`src/rtl/decode_stage.sv`:
```
// Decode/sequencing stage: strobes fetch, splits the fetched instruction into
// registered fields and hands them to execute over a valid/ready handshake.
module decode_stage #(
    parameter int         INSTR_W     = 16,
    parameter logic [3:0] HALT_OPCODE = 4'hF,
    parameter logic [3:0] NOP_OPCODE  = 4'h0
) (
    input  logic               clock,
    input  logic               reset,
    input  logic               run,
    input  logic [INSTR_W-1:0] instr_in,
    output logic               activate_fetch,
    output logic               dec_valid,
    input  logic               exec_ready,
    output logic [3:0]         dec_opcode,
    output logic [3:0]         dec_rd,
    output logic [3:0]         dec_rs1,
    output logic [3:0]         dec_rs2,
    output logic [7:0]         dec_imm,
    output logic               dec_uses_imm,
    output logic               dec_wr_en,
    output logic               dec_is_mem,
    output logic               dec_is_branch,
    output logic               halted,
    output logic               illegal
);

    typedef enum logic [2:0] {
        IDLE   = 3'd0,
        FETCH  = 3'd1,
        DECODE = 3'd2,
        ISSUE  = 3'd3,
        HALT   = 3'd4
    } state_t;

    state_t state;
    state_t state_next;

    logic [3:0] opcode;
    logic       op_is_nop;
    logic       op_is_halt;
    logic       op_is_illegal;
    logic       load_fields;

    assign opcode        = instr_in[15:12];
    assign op_is_nop     = (opcode == NOP_OPCODE);
    assign op_is_halt    = (opcode == HALT_OPCODE);
    assign op_is_illegal = (opcode inside {[4'hB:4'hE]});
    assign load_fields   = (state == DECODE) && !op_is_nop && !op_is_halt && !op_is_illegal;

    always_ff @(posedge clock or negedge reset) begin
        if (!reset) begin
            state <= IDLE;
        end else begin
            state <= state_next;
        end
    end

    always_comb begin
        state_next = state;
        case (state)
            IDLE:    if (run) state_next = FETCH;
            FETCH:   state_next = DECODE;
            DECODE: begin
                if (op_is_nop)                       state_next = run ? FETCH : IDLE;
                else if (op_is_halt || op_is_illegal) state_next = HALT;
                else                                  state_next = ISSUE;
            end
            ISSUE:   if (exec_ready) state_next = run ? FETCH : IDLE;
            HALT:    state_next = HALT;
            default: state_next = IDLE;
        endcase
    end

    // Handshake and status outputs follow the state directly, so an async
    // reset clears them in the same instant it clears the state.
    always_comb begin
        activate_fetch = (state == FETCH);
        dec_valid      = (state == ISSUE);
        halted         = (state == HALT);
    end

    always_ff @(posedge clock or negedge reset) begin
        if (!reset) begin
            illegal <= 1'b0;
        end else if ((state == DECODE) && op_is_illegal) begin
            illegal <= 1'b1;
        end
    end

    // Fields are written only by a real issue; NOP/HALT leave the previous values in place.
    always_ff @(posedge clock or negedge reset) begin
        if (!reset) begin
            dec_opcode    <= 4'h0;
            dec_rd        <= 4'h0;
            dec_rs1       <= 4'h0;
            dec_rs2       <= 4'h0;
            dec_imm       <= 8'h00;
            dec_uses_imm  <= 1'b0;
            dec_wr_en     <= 1'b0;
            dec_is_mem    <= 1'b0;
            dec_is_branch <= 1'b0;
        end else if (load_fields) begin
            dec_opcode    <= opcode;
            dec_rd        <= instr_in[11:8];
            dec_rs1       <= instr_in[7:4];
            dec_rs2       <= instr_in[3:0];
            dec_imm       <= instr_in[7:0];
            dec_uses_imm  <= (opcode == 4'h6) || (opcode == 4'h9);
            dec_wr_en     <= (opcode >= 4'h1) && (opcode <= 4'h7);
            dec_is_mem    <= (opcode == 4'h7) || (opcode == 4'h8);
            dec_is_branch <= (opcode == 4'h9) || (opcode == 4'hA);
        end
    end

endmodule
```
`config.mk`:
```
export PLATFORM = asap7
export DESIGN_NAME = decode_stage
export DESIGN_NICKNAME = d
export VERILOG_FILES = /design/src/rtl/decode_stage.sv
export SDC_FILE = /design/constraint.sdc
export NUM_CORES = 1
export LEC_CHECK = 0
export BUFFER_PORTS_ARGS = -buffer_cell BUFx2_ASAP7_75t_R
export CORE_MARGIN = 1.2
export CORE_UTILIZATION = 51
export CORNER = TC
export CTS_CLUSTER_DIAMETER = 8
export DETAILED_ROUTE_END_ITERATION = 8
export PLACE_DENSITY_LB_ADDON = 0.1
export SYNTH_ARGS = -nofsm -noshare
export SYNTH_HDL_FRONTEND = slang
export SYNTH_SLANG_ARGS = --single-unit
```
`constraint.sdc`:
```
# times in ps, capacitances in fF
create_clock -name clock -period 322 [get_ports clock]
set_input_delay 48.3 -clock clock [delete_from_list [all_inputs] [get_ports clock]]
set_output_delay 48.3 -clock clock [all_outputs]
set_load 2 [all_outputs]
```
`asap7_excerpts/config.mk`:
```
# Some lines of asap7/config.mk
# A value set with ?= is a default, which the design's own settings replace.
export DONT_USE_CELLS          = *x1p*_ASAP7* *xp*_ASAP7*
export DONT_USE_CELLS          += SDF* ICG*
export PLACE_DENSITY ?= 0.60
export MIN_ROUTING_LAYER       ?= M2
export MIN_CLK_ROUTING_LAYER   ?= M4
export MAX_ROUTING_LAYER       ?= M7
```
`asap7_excerpts/tech.lef`:
```
# Some lines of asap7/lef/asap7_tech_1x_201209.lef
LAYER M2
  TYPE ROUTING ;
  DIRECTION HORIZONTAL ;
  WIDTH 0.018 ;
  PITCH 0.045 0.036 ;
END M2
LAYER M3
  TYPE ROUTING ;
  DIRECTION VERTICAL ;
  PITCH 0.036 ;
  WIDTH 0.018 ;
END M3
LAYER M4
  TYPE ROUTING ;
  DIRECTION HORIZONTAL ;
  PITCH 0.048 ;
  WIDTH 0.024 ;
END M4
LAYER M5
  TYPE ROUTING ;
  DIRECTION VERTICAL ;
  PITCH 0.048 ;
  WIDTH 0.024 ;
END M5
LAYER M6
  TYPE ROUTING ;
  DIRECTION HORIZONTAL ;
  PITCH 0.064 ;
  WIDTH 0.032 ;
END M6
LAYER M7
  TYPE ROUTING ;
  DIRECTION VERTICAL ;
  PITCH 0.064 ;
  WIDTH 0.032 ;
  TYPE ROUTING ;
  DIRECTION VERTICAL ;
END M7
# Some lines of asap7/lef/asap7sc7p5t_28_R_1x_220121a.lef
SITE asap7sc7p5t
  CLASS CORE ;
  SIZE 0.054 BY 0.270 ;
END asap7sc7p5t
```
`asap7_excerpts/setRC.tcl`:
```
# Some lines of asap7/setRC.tcl
# kohm/um and fF/um, for estimates until the routed wires are extracted.
set_layer_rc -layer M2 -resistance 4.62311E-02 -capacitance 1.84542E-01
set_layer_rc -layer M3 -resistance 3.63251E-02 -capacitance 1.53955E-01
set_layer_rc -layer M4 -resistance 2.03083E-02 -capacitance 1.89434E-01
set_layer_rc -layer M5 -resistance 1.93005E-02 -capacitance 1.71593E-01
set_layer_rc -layer M6 -resistance 1.18619E-02 -capacitance 1.76146E-01
set_layer_rc -layer M7 -resistance 1.25311E-02 -capacitance 1.47030E-01
set_wire_rc -signal -resistance 3.23151E-02 -capacitance 1.73323E-01
set_wire_rc -clock -resistance 5.13971E-02 -capacitance 1.44549E-01
```
`asap7_excerpts/cells.lib`:
```
/* Excerpt of the cell library that the flow read, with its values unchanged. It holds, for a
   selection of cell families, the type with the most total area after synthesis (run 1). It also
   covers part of the worst setup path after layout (run 1). Some of that path's arcs have their
   delay table, in full. Units and nominal conditions, the same in each file, are given once. Other
   cells, attributes and tables are omitted. */
/* asap7/lib/NLDM/asap7sc7p5t_AO_RVT_TT_nldm_211120.lib.gz */
library (asap7sc7p5t_AO_RVT_TT_nldm_211120) {
  delay_model : table_lookup;
  capacitive_load_unit (1,ff);
  leakage_power_unit : "1pW";
  time_unit : "1ps";
  voltage_unit : "1V";
  nom_temperature : 25;
  nom_voltage : 0.7;
  operating_conditions (PVT_0P7V_25C) {
    process : 1;
    temperature : 25;
    voltage : 0.7;
  }
  cell (AOI21x1_ASAP7_75t_R) {
    area : 0.11664;
    leakage_power () {
      value : 126.959;
    }
    pin (Y) {
      direction : output;
      function : "(!A1 * !B) + (!A2 * !B)";
    }
    pin (A1) {
      direction : input;
      capacitance : 1.11252;
    }
    pin (A2) {
      direction : input;
      capacitance : 0.963289;
    }
    pin (B) {
      direction : input;
      capacitance : 1.13437;
    }
  }
}
/* asap7/lib/NLDM/asap7sc7p5t_INVBUF_RVT_TT_nldm_220122.lib.gz */
library (asap7sc7p5t_INVBUF_RVT_TT_nldm_211120) {
  lu_table_template (delay_template_7x7_x1) {
    variable_1 : input_net_transition;
    variable_2 : total_output_net_capacitance;
  }
  cell (INVx1_ASAP7_75t_R) {
    area : 0.04374;
    leakage_power () {
      value : 51.1588;
    }
    pin (Y) {
      direction : output;
      function : "!A";
      timing () {
        related_pin : "A";
        timing_sense : negative_unate;
        timing_type : combinational;
        cell_rise (delay_template_7x7_x1) {
          index_1 ("5, 10, 20, 40, 80, 160, 320");
          index_2 ("0.72, 1.44, 2.88, 5.76, 11.52, 23.04, 46.08");
          values ( \
            "6.90715, 9.84125, 15.5755, 26.9756, 49.6911, 95.0852, 185.841", \
            "8.69936, 11.6159, 17.3129, 28.738, 51.4415, 96.774, 187.526", \
            "11.5932, 15.2686, 21.1646, 32.4575, 55.0418, 100.506, 191.151", \
            "15.6899, 20.6986, 28.2361, 39.9619, 62.513, 107.798, 198.791", \
            "21.0838, 28.1233, 38.7407, 54.3196, 77.9532, 123.03, 213.516", \
            "28.5652, 38.3047, 53.061, 74.7708, 106.1, 154.007, 243.749", \
            "38.8422, 52.0426, 72.259, 102.852, 146.785, 210.057, 305.864" \
          );
        }
      }
    }
    pin (A) {
      direction : input;
      capacitance : 0.619928;
    }
  }
}
/* asap7/lib/NLDM/asap7sc7p5t_SEQ_RVT_TT_nldm_220123.lib */
library (asap7sc7p5t_SEQ_RVT_TT_nldm_220123) {
  cell (DFFASRHQNx1_ASAP7_75t_R) {
    area : 0.37908;
    leakage_power () {
      value : 288.555;
    }
    pin (QN) {
      direction : output;
      function : "IQN";
    }
    pin (CLK) {
      direction : input;
      capacitance : 0.462899;
    }
    pin (D) {
      direction : input;
      capacitance : 0.561679;
    }
    pin (RESETN) {
      direction : input;
      capacitance : 0.73979;
    }
    pin (SETN) {
      direction : input;
      capacitance : 1.07945;
    }
    ff (IQN,IQNN) {
      clear : "!SETN";
      clocked_on : "CLK";
      next_state : "!D";
      preset : "!RESETN";
    }
  }
}
/* asap7/lib/NLDM/asap7sc7p5t_SIMPLE_RVT_TT_nldm_211120.lib.gz */
library (asap7sc7p5t_SIMPLE_RVT_TT_nldm_211120) {
  lu_table_template (delay_template_7x7_x1) {
    variable_1 : input_net_transition;
    variable_2 : total_output_net_capacitance;
  }
  cell (AND3x1_ASAP7_75t_R) {
    area : 0.08748;
    pin (Y) {
      direction : output;
      function : "(A * B * C)";
      timing () {
        related_pin : "A";
        timing_sense : positive_unate;
        timing_type : combinational;
        cell_rise (delay_template_7x7_x1) {
          index_1 ("5, 10, 20, 40, 80, 160, 320");
          index_2 ("0.72, 1.44, 2.88, 5.76, 11.52, 23.04, 46.08");
          values ( \
            "21.9032, 25.6856, 32.1542, 43.9193, 66.7778, 112.209, 202.934", \
            "23.199, 27.0287, 33.423, 45.264, 68.1175, 113.545, 204.27", \
            "26.0651, 29.7847, 36.242, 48.0587, 70.9473, 116.391, 207.117", \
            "30.938, 34.7693, 41.3084, 53.1461, 75.9972, 121.454, 212.187", \
            "37.527, 41.366, 47.9587, 60.032, 83.1851, 128.678, 219.423", \
            "46.8281, 50.8046, 57.4809, 69.4922, 92.6312, 138.593, 229.408", \
            "59.5596, 63.9331, 70.9588, 83.0421, 106.127, 151.84, 243.007" \
          );
        }
      }
    }
    pin (A) {
      direction : input;
      capacitance : 0.589755;
    }
    pin (B) {
      direction : input;
      capacitance : 0.553015;
    }
    pin (C) {
      direction : input;
      capacitance : 0.55229;
    }
  }
}
```
Yosys cells after proc, flatten, opt, wreduce, memory -nomap -nowiden
Cells that the tools add are included.
- order comparisons: 4
- equal/unequal tests: 12
- mux-type cells: 6
- reductions and logical operators: 16
- operators by type and width (kind ; number):
    equality test 4 bit (second input constant) ; 4
    one-hot mux 3 bit (5 select lines) ; 1
    two-way mux 3 bit ; 4
    equality test 4 x 3 -> 1 bit (second input constant) ; 2
    equality test 3 x 2 -> 1 bit (second input constant) ; 2
    logical AND 1 bit ; 6
    greater-or-equal comparator 4 x 1 -> 1 bit (second input constant) ; 1
    greater-or-equal comparator 4 bit (second input constant) ; 1
    <= comparator 4 x 3 -> 1 bit (second input constant) ; 1
    <= comparator 4 bit (second input constant) ; 1
    zero test 4 bit ; 1
    logical OR 1 bit ; 4
    equality test 3 x 1 -> 1 bit (second input constant) ; 1
    equality test 3 bit (second input constant) ; 1
    zero test 1 bit ; 3
    zero test 3 bit ; 1
    inequality test 2 x 1 -> 1 bit (second input constant) ; 1
    inequality test 2 bit (second input constant) ; 1
    AND reduction 2 bit ; 1
    two-way mux 1 bit ; 1
- word-level logic and storage cells: 49
- input port bits: 20
- output and inout port bits: 32
- bits in registers: 32

Depth between registers and ports, before layout
Gate-level depths: netlist (run 1).
- depth in word-level cells: 6
- mapped depth: 7
- gate-level depth less buffers: 4

Worst setup path after synthesis (run 1)
Ideal clock, no wire load.
- path kind: reg-to-reg
- start point: reg state[1]
- end point: reg dec_opcode[0]
- required time: 303.3 ps
- path slack: 81.6 ps
- stages on the path, launching flop included: 7
- clock period less this slack: 240.4 ps
- arrival: 221.6 ps
- cell sequence: DFFASRHQNx1 > INVx1 > AND4x2 > BUFx6f > AND2x4 > BUFx12f > AO21x2
- cells in the longest elaborated chain, start to end: 4
- ends and longest elaborated chain (item ; line ; source):
    start: declaration ; 36 ; state_t state;
    start signal: assignment ; 55 ; state <= state_next;
    equality test 3 x 2 -> 1 bit ; 49 ; assign load_fields = (state == DECODE) && !op_is_nop && !op_is_halt && !op_is_illegal;
    logical AND 1 bit (3 in series) ; 49 ;
    end signal: assignment ; 104 ; dec_opcode <= opcode;
    end: declaration ; 15 ; output logic [3:0] dec_opcode,
No other way between the ends.
A chain may end at the register's enable or synchronous reset.

Worst setup path in the final report (run 1)
- start point: reg state[0]
- end point: out activate_fetch
- cells in the longest elaborated chain, start to end: 1
- ends and longest elaborated chain (item ; line ; source):
    equality test 3 x 1 -> 1 bit ; 78 ; activate_fetch = (state == FETCH);
    end: declaration ; 12 ; output logic activate_fetch,
No other way between the ends.

Use of the excerpt's cells after synthesis (run 1)
- instances and area (cell ; number ; area of all instances (um^2)):
    DFFASRHQNx1 ; 24 ; 9.098
    AOI21x1 ; 15 ; 1.750
    INVx1 ; 29 ; 1.268
    AND3x1 ; 5 ; 0.437
    types not in the excerpt (25) ; 69 ; 7.407
    total ; 142 ; 19.960

Worst setup path after layout (run 1), arc by arc
Loads are pin plus wire capacitance. Wire resistance can move a delay away from a plain table lookup.
- path kind: reg-to-output
- clock arrival at the launching flip-flop: 48.9 ps
- arcs (cell ; timing arc ; transitions ; input wire delay (ps) ; input slew (ps) ; load capacitance (fF) ; cell delay (ps) ; output arrival (ps)):
    DFFASRHQNx1 ; CLK->QN ; rise->fall ; 0.0 ; 40.1 ; 4.04 ; 83.3 ; 132.1
    INVx1 ; A->Y ; fall->rise ; 0.3 ; 47.4 ; 2.97 ; 30.5 ; 162.9
    AND3x1 ; A->Y ; rise->rise ; 0.2 ; 36.8 ; 1.35 ; 33.4 ; 196.5
    BUFx2 ; A->Y ; rise->rise ; 0.2 ; 18.9 ; 2.19 ; 23.5 ; 220.2
- arrival: 220.4 ps
- required time: 273.7 ps
- path slack: 53.3 ps

==> metrics.cfg, run 1 <==
[global_route]
grt_pass1_vias=1433
gr-max-usage-layer=M2
gr-usage-m4_pct=2.00
grt-ovfl-total=0
m2_usage_pct=14.3
track_usage_pct=6.38
grt_pass1_wl_um=637
grt_max_degree=25
grt_use_m3_pct=12.2

[setup_path]
path_class=register to output pin
path_delay_family=flip-flops
crit_path_top_delay_cell=DFFASRHQNx1
cp_num_buf_inv=2
r2r_end=dec_rd[1]
timing.rr.start=state[1]
reg2regPathDepth=4
end_kind=output pin
regToRegSetupSlack_ps=64
crit_required_ps=274
critPathLaunchType=register
slowest_delay_ps=83
crit_path_max_fanout=6
setup.worst_path.start=state[0]
cp_cell_sequence=INVx1, AND3x1, BUFx2
arrival_ps=220

[power_and_ir_drop]
power.density_mw_per_mm2=19400
p_total_w=0.000480
p_leak_nw=15.3
ir_worst_vdd_mv=5.80

[final_layout]
syn2layout_area_growth_pct=24.3
mostFrequentLayoutCell=BUFx2
final_cell_mix=54 x BUFx2, 29 x INVx1, 24 x DFFASRHQNx1, 24 x TIEHIx1, 15 x AOI21x1
drive_above_1_share_pct=37.4
fin_nets=227
antenna_cells_inserted=0

[clock_tree]
clock-sinks=24
cts_hold_buf=0
cts_tree=built
clock_path_buffers=2
clock_latency_ps=50
cts_setup_buffers=0
cts-htree-levels=1
cts_resized=0
cts_inserted_buffers=3
clockRootBuffer=BUFx2
clk_pin_slew_ps=40

[route]
remaining_drc_errors=0
vias=1454
wl_per_cell_um=1.52
drt-initial-drc-count=65
drtAntennaViolNets=0
wirelength_um=379
vias_per_cell=5.82
drtPass1Iterations=2

[die]
core_um2=36.9
dieWidth_um=8.66
fp-row-count=22
io_pins=52
initial_core_util_pct=54.1
dieArea_um2=74.9
die_h_um=8.66

[sta]
final.setup.tns_ps=0
min_period_ps=269
maxSlewViolCount=0
worst_pin_slew_ps=104
rsz0062_at_grt=no
slew-limit-headroom_pct=67.5
finClkSkew_ps=5.20
setup_viol=0
period_share_pct=83.4
finalHoldViolCount=0
max_freq_mhz=3720

[yosys]
syn-cell-area_um2=20.0
synth_top_area_cell=DFFASRHQNx1
yosysSeqAreaShare_pct=45.6
ys.flop_type=DFFASRHQNx1
ys_types=29
synth.area.top_cells=DFFASRHQNx1 46%, AOI21x1 8.8%, INVx1 6.4%, AO21x2 4.6%, BUFx2 3.3%
synthArstFlopShare_pct=100
avgSynthCellArea_um2=0.141
synth_top_area_share_pct=45.6
ys_ff_latch=24
netlist_instances=142
yosys_warnings=1

[run]
max_cap_violations=0

[place]
dp_hpwl_um=302
place.gp.congestion=0.514
portBuffers=51

[run_status]
status=completed

[worst_hold_path]
min_path_type=primary input to asynchronous set/reset pin

[per-layer routing]
metal / part of all wire (%) / routed length [um]
M2: 40 / 150
M3: 46 / 175
M4: 8.2 / 31
M5: 6.1 / 23
M6: 0 / 0
M7: 0 / 0
[synthesized netlist by cell type (all sizes together) (2+ instances only)]
master	number
INV	29
DFFASRHQN	24
AO21	16
BUF	16
AOI21	15
AND3	5
NAND2	5
OAI21	4
AND2	3
AO32	3
OA22	3
OR3	3
AND4	2
AO221	2
AOI211	2
NOR2	2
OR2	2
OR4	2
[where the power goes]
group          internal [W]  switching (W)
logic              0.000127       0.000133
clock network     0.0000110      0.0000273
registers          0.000146      0.0000366
total              0.000284       0.000197
[state kept, by name, indices dropped and copies added (netlist names)]
| name | count |
|---|---|
| dec_rs1 | 4 |
| dec_is_branch | 1 |
| dec_rd | 4 |
| illegal | 1 |
| dec_uses_imm | 1 |
| state | 3 |
| dec_rs2 | 3 |
| dec_is_mem | 1 |
| dec_imm | 1 |
| dec_opcode | 4 |
| dec_wr_en | 1 |
[layout make-up]
class | instances | area [um2]
Tap cell | 44 | 1.28
Fill cell | 226 | 12.1
Sequential cell | 24 | 9.10
Clock buffer | 3 | 0.219
Multi-Input combinational cell | 72 | 7.87
Clock inverter | 1 | 0.0729
Inverter | 29 | 1.27
Timing Repair Buffer | 53 | 3.95
Tie cell | 24 | 1.05
[through the flow]
stage                     instances  hold slack, ps  setup WS (ps)  utilization (%)  cell area (um2)
after global routing            250            6.01           43.0             67.3             24.8
after global placement          246            55.9           73.1             66.5             24.5
after floorplan                 165            27.1           81.6                -             21.0
final                           250            4.86           53.3             67.3             24.8
after detailed placement        246            56.5           67.8             66.5             24.5
after CTS                       250            6.80           53.5             67.3             24.8
[worst max-delay path by stage]
stage	endpoint	slack (ps)	cells past startpoint
after floorplan	dec_opcode[0]	82	6
after global placement	dec_rd[1]	73	5
after detailed placement	dec_rs2[2]	68	6
after CTS	activate_fetch	53	3
after global routing	dec_valid	43	3
final	activate_fetch	53	3
[cells by family after synthesis]
logic type / count (synthesis) / share of synthesized area, %
AOI/OAI and AO/OA: 46 / 26.7
xor gates and xnor gates: 2 / 1.61
buffers and inverters: 45 / 14.8
DFF: 24 / 45.6
other: 1 / 0.219
and+or+nand+nor: 24 / 11.2
Power figures use the tool's default switching activity.
==> run 2: changes to the inputs <==
- CORE_UTILIZATION: 51 -> 46
- clock period: 322 -> 220 ps (I/O delays scaled with it)
==> metrics.cfg, run 2 (synthesized netlist as in run 1, its figures left out) <==
[final_layout]
fin_nets=254
top_regs=dec_opcode: 4 flops, dec_rd: 4 flops, dec_rs1: 4 flops
drive_above_1_share_pct=45.5
final_core_util_pct=67.3
final_cell_mix=64 x BUFx2, 28 x INVx1, 24 x DFFASRHQNx1, 24 x TIEHIx1, 17 x BUFx3
syn2layout_area_growth_pct=36.8
mostFrequentLayoutCell=BUFx2
antenna_cells_inserted=0

[sta]
setup_viol=16
slew-limit-headroom_pct=66.9
worst_pin_slew_ps=106
finClkSkew_ps=5.15
final.setup.tns_ps=-110
period_share_pct=113
worst_slack_ps=-28.0
maxSlewViolCount=0
finalHoldViolCount=0
max_freq_mhz=4030
min_period_ps=248
rsz0062_at_grt=yes

[route]
wl_per_cell_um=1.52
vias=1597
drtPass1Iterations=2
vias_per_cell=5.72
wirelength_um=423
drt-initial-drc-count=9
remaining_drc_errors=0
drtAntennaViolNets=0

[power_and_ir_drop]
power.density_mw_per_mm2=27800
p_leak_nw=18.5
p_total_w=0.000759
ir_worst_vdd_mv=8.03

[die]
core_um2=40.6
dieArea_um2=80.8
die_h_um=8.99
io_pins=52
dieWidth_um=8.99
fp-row-count=23
initial_core_util_pct=49.2

[place]
portBuffers=51
place.gp.congestion=0.506
dp_hpwl_um=324

[clock_tree]
cts-htree-levels=1
clock_latency_ps=50
clock_path_buffers=2
clock-sinks=24
cts_tree=built
clk_pin_slew_ps=44
cts_inserted_buffers=3
clockRootBuffer=BUFx2

[setup_path]
critPathLaunchType=register
path_class=register to output pin
cpMostUsedCell=BUFx3
crit_required_ps=187
end_kind=output pin
path_delay_family=flip-flops
slowest_delay_ps=74
path_depth=4
reg2regPathDepth=5
cp_num_buf_inv=3
cp_cell_sequence=INVx1, BUFx3, AND3x1, BUFx3
crit_path_top_delay_cell=DFFASRHQNx1
crit_path_max_fanout=3
arrival_ps=215

[global_route]
grt-ovfl-total=0
track_usage_pct=6.66
grt_pass1_vias=1607
grt_pass1_wl_um=690
grt_max_degree=25

[run_status]
violations=setup timing
status=finished, violations left

[run]
max_cap_violations=0

[worst_hold_path]
min_path_type=primary input to asynchronous set/reset pin

==> run 2: cell types whose count changed in the layout (fill, tap and decap cells not counted), sizes merged <==
cell  change
BUF      +27
==> run 2: timing repair <==
| item | 4_1_cts | 5_1_grt |
|---|---|---|
| pin swaps | 1 | 4 |
| hold buffers | 13 | 0 |
| gates resized for setup | 4 | 3 |
| setup buffers | 3 | 2 |
| hold endpoints to repair | 36 | 0 |
| endpoints found under the setup margin | 20 | 22 |
==> run 2: power breakdown <==
group          switching (W)  internal, W  total (W)
Sequential         0.0000481     0.000214   0.000262
Combinational       0.000213     0.000227   0.000440
Clock              0.0000409    0.0000162  0.0000571
Total               0.000302     0.000457   0.000759
==> run 2: final cells by class <==
class | count | area, um2
Clock inverter | 1 | 0.0729
Multi-Input combinational cell | 72 | 8.02
Inverter | 29 | 1.28
Clock buffer | 3 | 0.219
Fill cell | 226 | 13.3
Tie cell | 24 | 1.05
Sequential cell | 24 | 9.10
Tap cell | 46 | 1.34
Timing Repair Buffer | 80 | 6.23
==> run 2: path summary, 6_finish.rpt <==
check	startpoint	end	slack [ps]
min in group clock	instr_in[4]	dec_rs1[0]	10
worst max register to register	state[2]	dec_opcode[3]	-15
worst min register to register	illegal	illegal	53
worst min-delay path	reset	dec_imm[3]	7
max in group asynchronous	reset	dec_rs2[0]	187
worst max-delay path	state[0]	activate_fetch	-28
==> run 2: layer usage <==
layer	track usage (%)	share of wire (%)	routed length [um]	up-vias
M5	2.72	6.4	27	0
M1	-	-	-	615
M6	0	0	0	0
M4	3.08	11	48	34
M2	12.4	32	135	851
M3	14.2	50	212	97
M7	0	0	0	-
==> run 2: per-stage QoR <==
step / area [um2] / hold WS (ps) / setup WS (ps) / cells
after floorplan: 21.0 / 11.8 / -13.4 / 165
after global placement: 25.4 / 53.0 / 2.46 / 257
after detailed placement: 25.4 / 53.2 / -2.23 / 257
after CTS: 27.0 / 6.54 / -26.8 / 277
after global routing: 27.3 / 6.39 / -37.9 / 279
final: 27.3 / 6.58 / -28.0 / 279
==> run 3: changes to the inputs <==
- SETUP_SLACK_MARGIN: not set -> 50.0
==> metrics.cfg, run 3 (synthesized netlist as in run 1, its figures left out) <==
[final_layout]
mostFrequentLayoutCell=BUFx3
antenna_cells_inserted=0
drive_above_1_share_pct=53.6
fill_cells=209
syn2layout_area_growth_pct=55.9
final_cell_mix=66 x BUFx3, 35 x BUFx2, 26 x INVx1, 24 x DFFASRHQNx1, 24 x TIEHIx1
top_regs=dec_opcode: 4 flops, dec_rd: 4 flops, dec_rs1: 4 flops
fin_nets=284

[sta]
period_share_pct=110
final.setup.tns_ps=-100
worst_slack_ps=-21.7
finalHoldViolCount=0
setup_viol=19
finClkSkew_ps=4.01
rsz0062_at_grt=yes
min_period_ps=242
maxSlewViolCount=0
slew-limit-headroom_pct=67.0
max_freq_mhz=4140
worst_pin_slew_ps=106

[route]
remaining_drc_errors=0
drtPass1Iterations=4
dr_wl_m3_um=237
m2_length_um=163
vias_per_cell=5.72
m4_length_um=49
drtAntennaViolNets=0
wirelength_um=477
drt-initial-drc-count=24
vias=1767
wl_per_cell_um=1.54

[power_and_ir_drop]
p_leak_nw=24.5
ir_worst_vdd_mv=11.0
power.density_mw_per_mm2=30200

[place]
portBuffers=51
dp_hpwl_um=317
place.gp.congestion=0.507
pre_cts_ws_ps=11.9

[clock_tree]
clock-sinks=24
cts_tree=built
clk_pin_slew_ps=44
clockRootBuffer=BUFx2
clock_latency_ps=50
cts-htree-levels=1
cts_inserted_buffers=3
clock_path_buffers=2

[die]
dieArea_um2=80.8
dieWidth_um=8.99
initial_core_util_pct=49.2
core_um2=40.6
die_h_um=8.99
io_pins=52
fp-row-count=23

[setup_path]
critPathLaunchType=register
crit_path_max_fanout=3
arrival_ps=209
regToRegSetupSlack_ps=-8
crit_required_ps=187
path_class=register to output pin
end_kind=output pin

[global_route]
grt-ovfl-total=0
grt_pass1_vias=1669
grt_max_degree=25
grt_pass1_wl_um=766
track_usage_pct=7.41

[run_status]
status=finished, violations left
violations=setup timing

[worst_hold_path]
min_path_type=primary input to asynchronous set/reset pin

[run]
max_cap_violations=0

run 3: stage by stage:
stage	hold WS, ps	instance area (um2)	total power, W	util (%)	instances
3_3_place_gp	52.7	25.5	0.000677	62.9	257
5_1_grt	4.60	31.1	0.000977	76.7	309
3_5_place_dp	53.4	25.5	0.000683	62.9	257
4_1_cts	4.77	30.1	0.000893	74.1	300
2_1_floorplan	11.8	21.3	0.000575	-	165
6_report	3.62	31.1	0.000941	76.7	309
run 3: final cells by class:
| cell class | count | area, um2 | area share (%) |
|---|---|---|---|
| inverters | 29 | 1.31 | 4.22 |
| flip-flops and latches | 24 | 9.10 | 29.2 |
| repair buffers | 108 | 9.68 | 31.1 |
| clock buffers | 3 | 0.219 | 0.703 |
| multi-input cells | 74 | 8.34 | 26.8 |
| clock inverters | 1 | 0.0729 | 0.234 |
| tie cells | 24 | 1.05 | 3.37 |
| well taps | 46 | 1.34 | 4.31 |
run 3: repair_timing:
action | CTS | global route
cloned | 3 | 0
endpoints found under the setup margin | 56 | 56
hold endpoints to repair | 36 | 0
resized for setup | 43 | 5
pin swaps | 11 | 2
hold buffers | 13 | 0
setup buffers | 23 | 9
run 3: worst paths after layout:
path | start | depth (start not counted) | end
max in group asynchronous | reset | 2 | dec_opcode[0]
min | reset | 2 | dec_wr_en
min reg2reg | illegal | 2 | illegal
max reg2reg | state[0] | 6 | dec_is_mem
max | state[0] | 4 | activate_fetch
min in group clock | instr_in[4] | 3 | dec_rs1[0]
run 3: worst max-delay path, cell delays in order (launching register included):
cell         delay, ps
DFFASRHQNx1         69
INVx1               17
BUFx3               22
AND3x1              29
BUFx3               22
run 3: routing by layer:
layer | GRT usage, % | part of all wire, % | up-vias
M3 | 15.8 | 50 | 110
M1 | - | - | 677
M2 | 14.7 | 34 | 949
M7 | 0 | 0 | -
M5 | 2.88 | 5.5 | 0
M4 | 2.61 | 10 | 31
M6 | 0 | 0 | 0
run 3: power breakdown:
group          leakage [nW]  internal (W)  switching (W)
combinational          20.1      0.000368       0.000265
sequential             4.20      0.000214      0.0000369
clock                 0.281     0.0000162      0.0000411
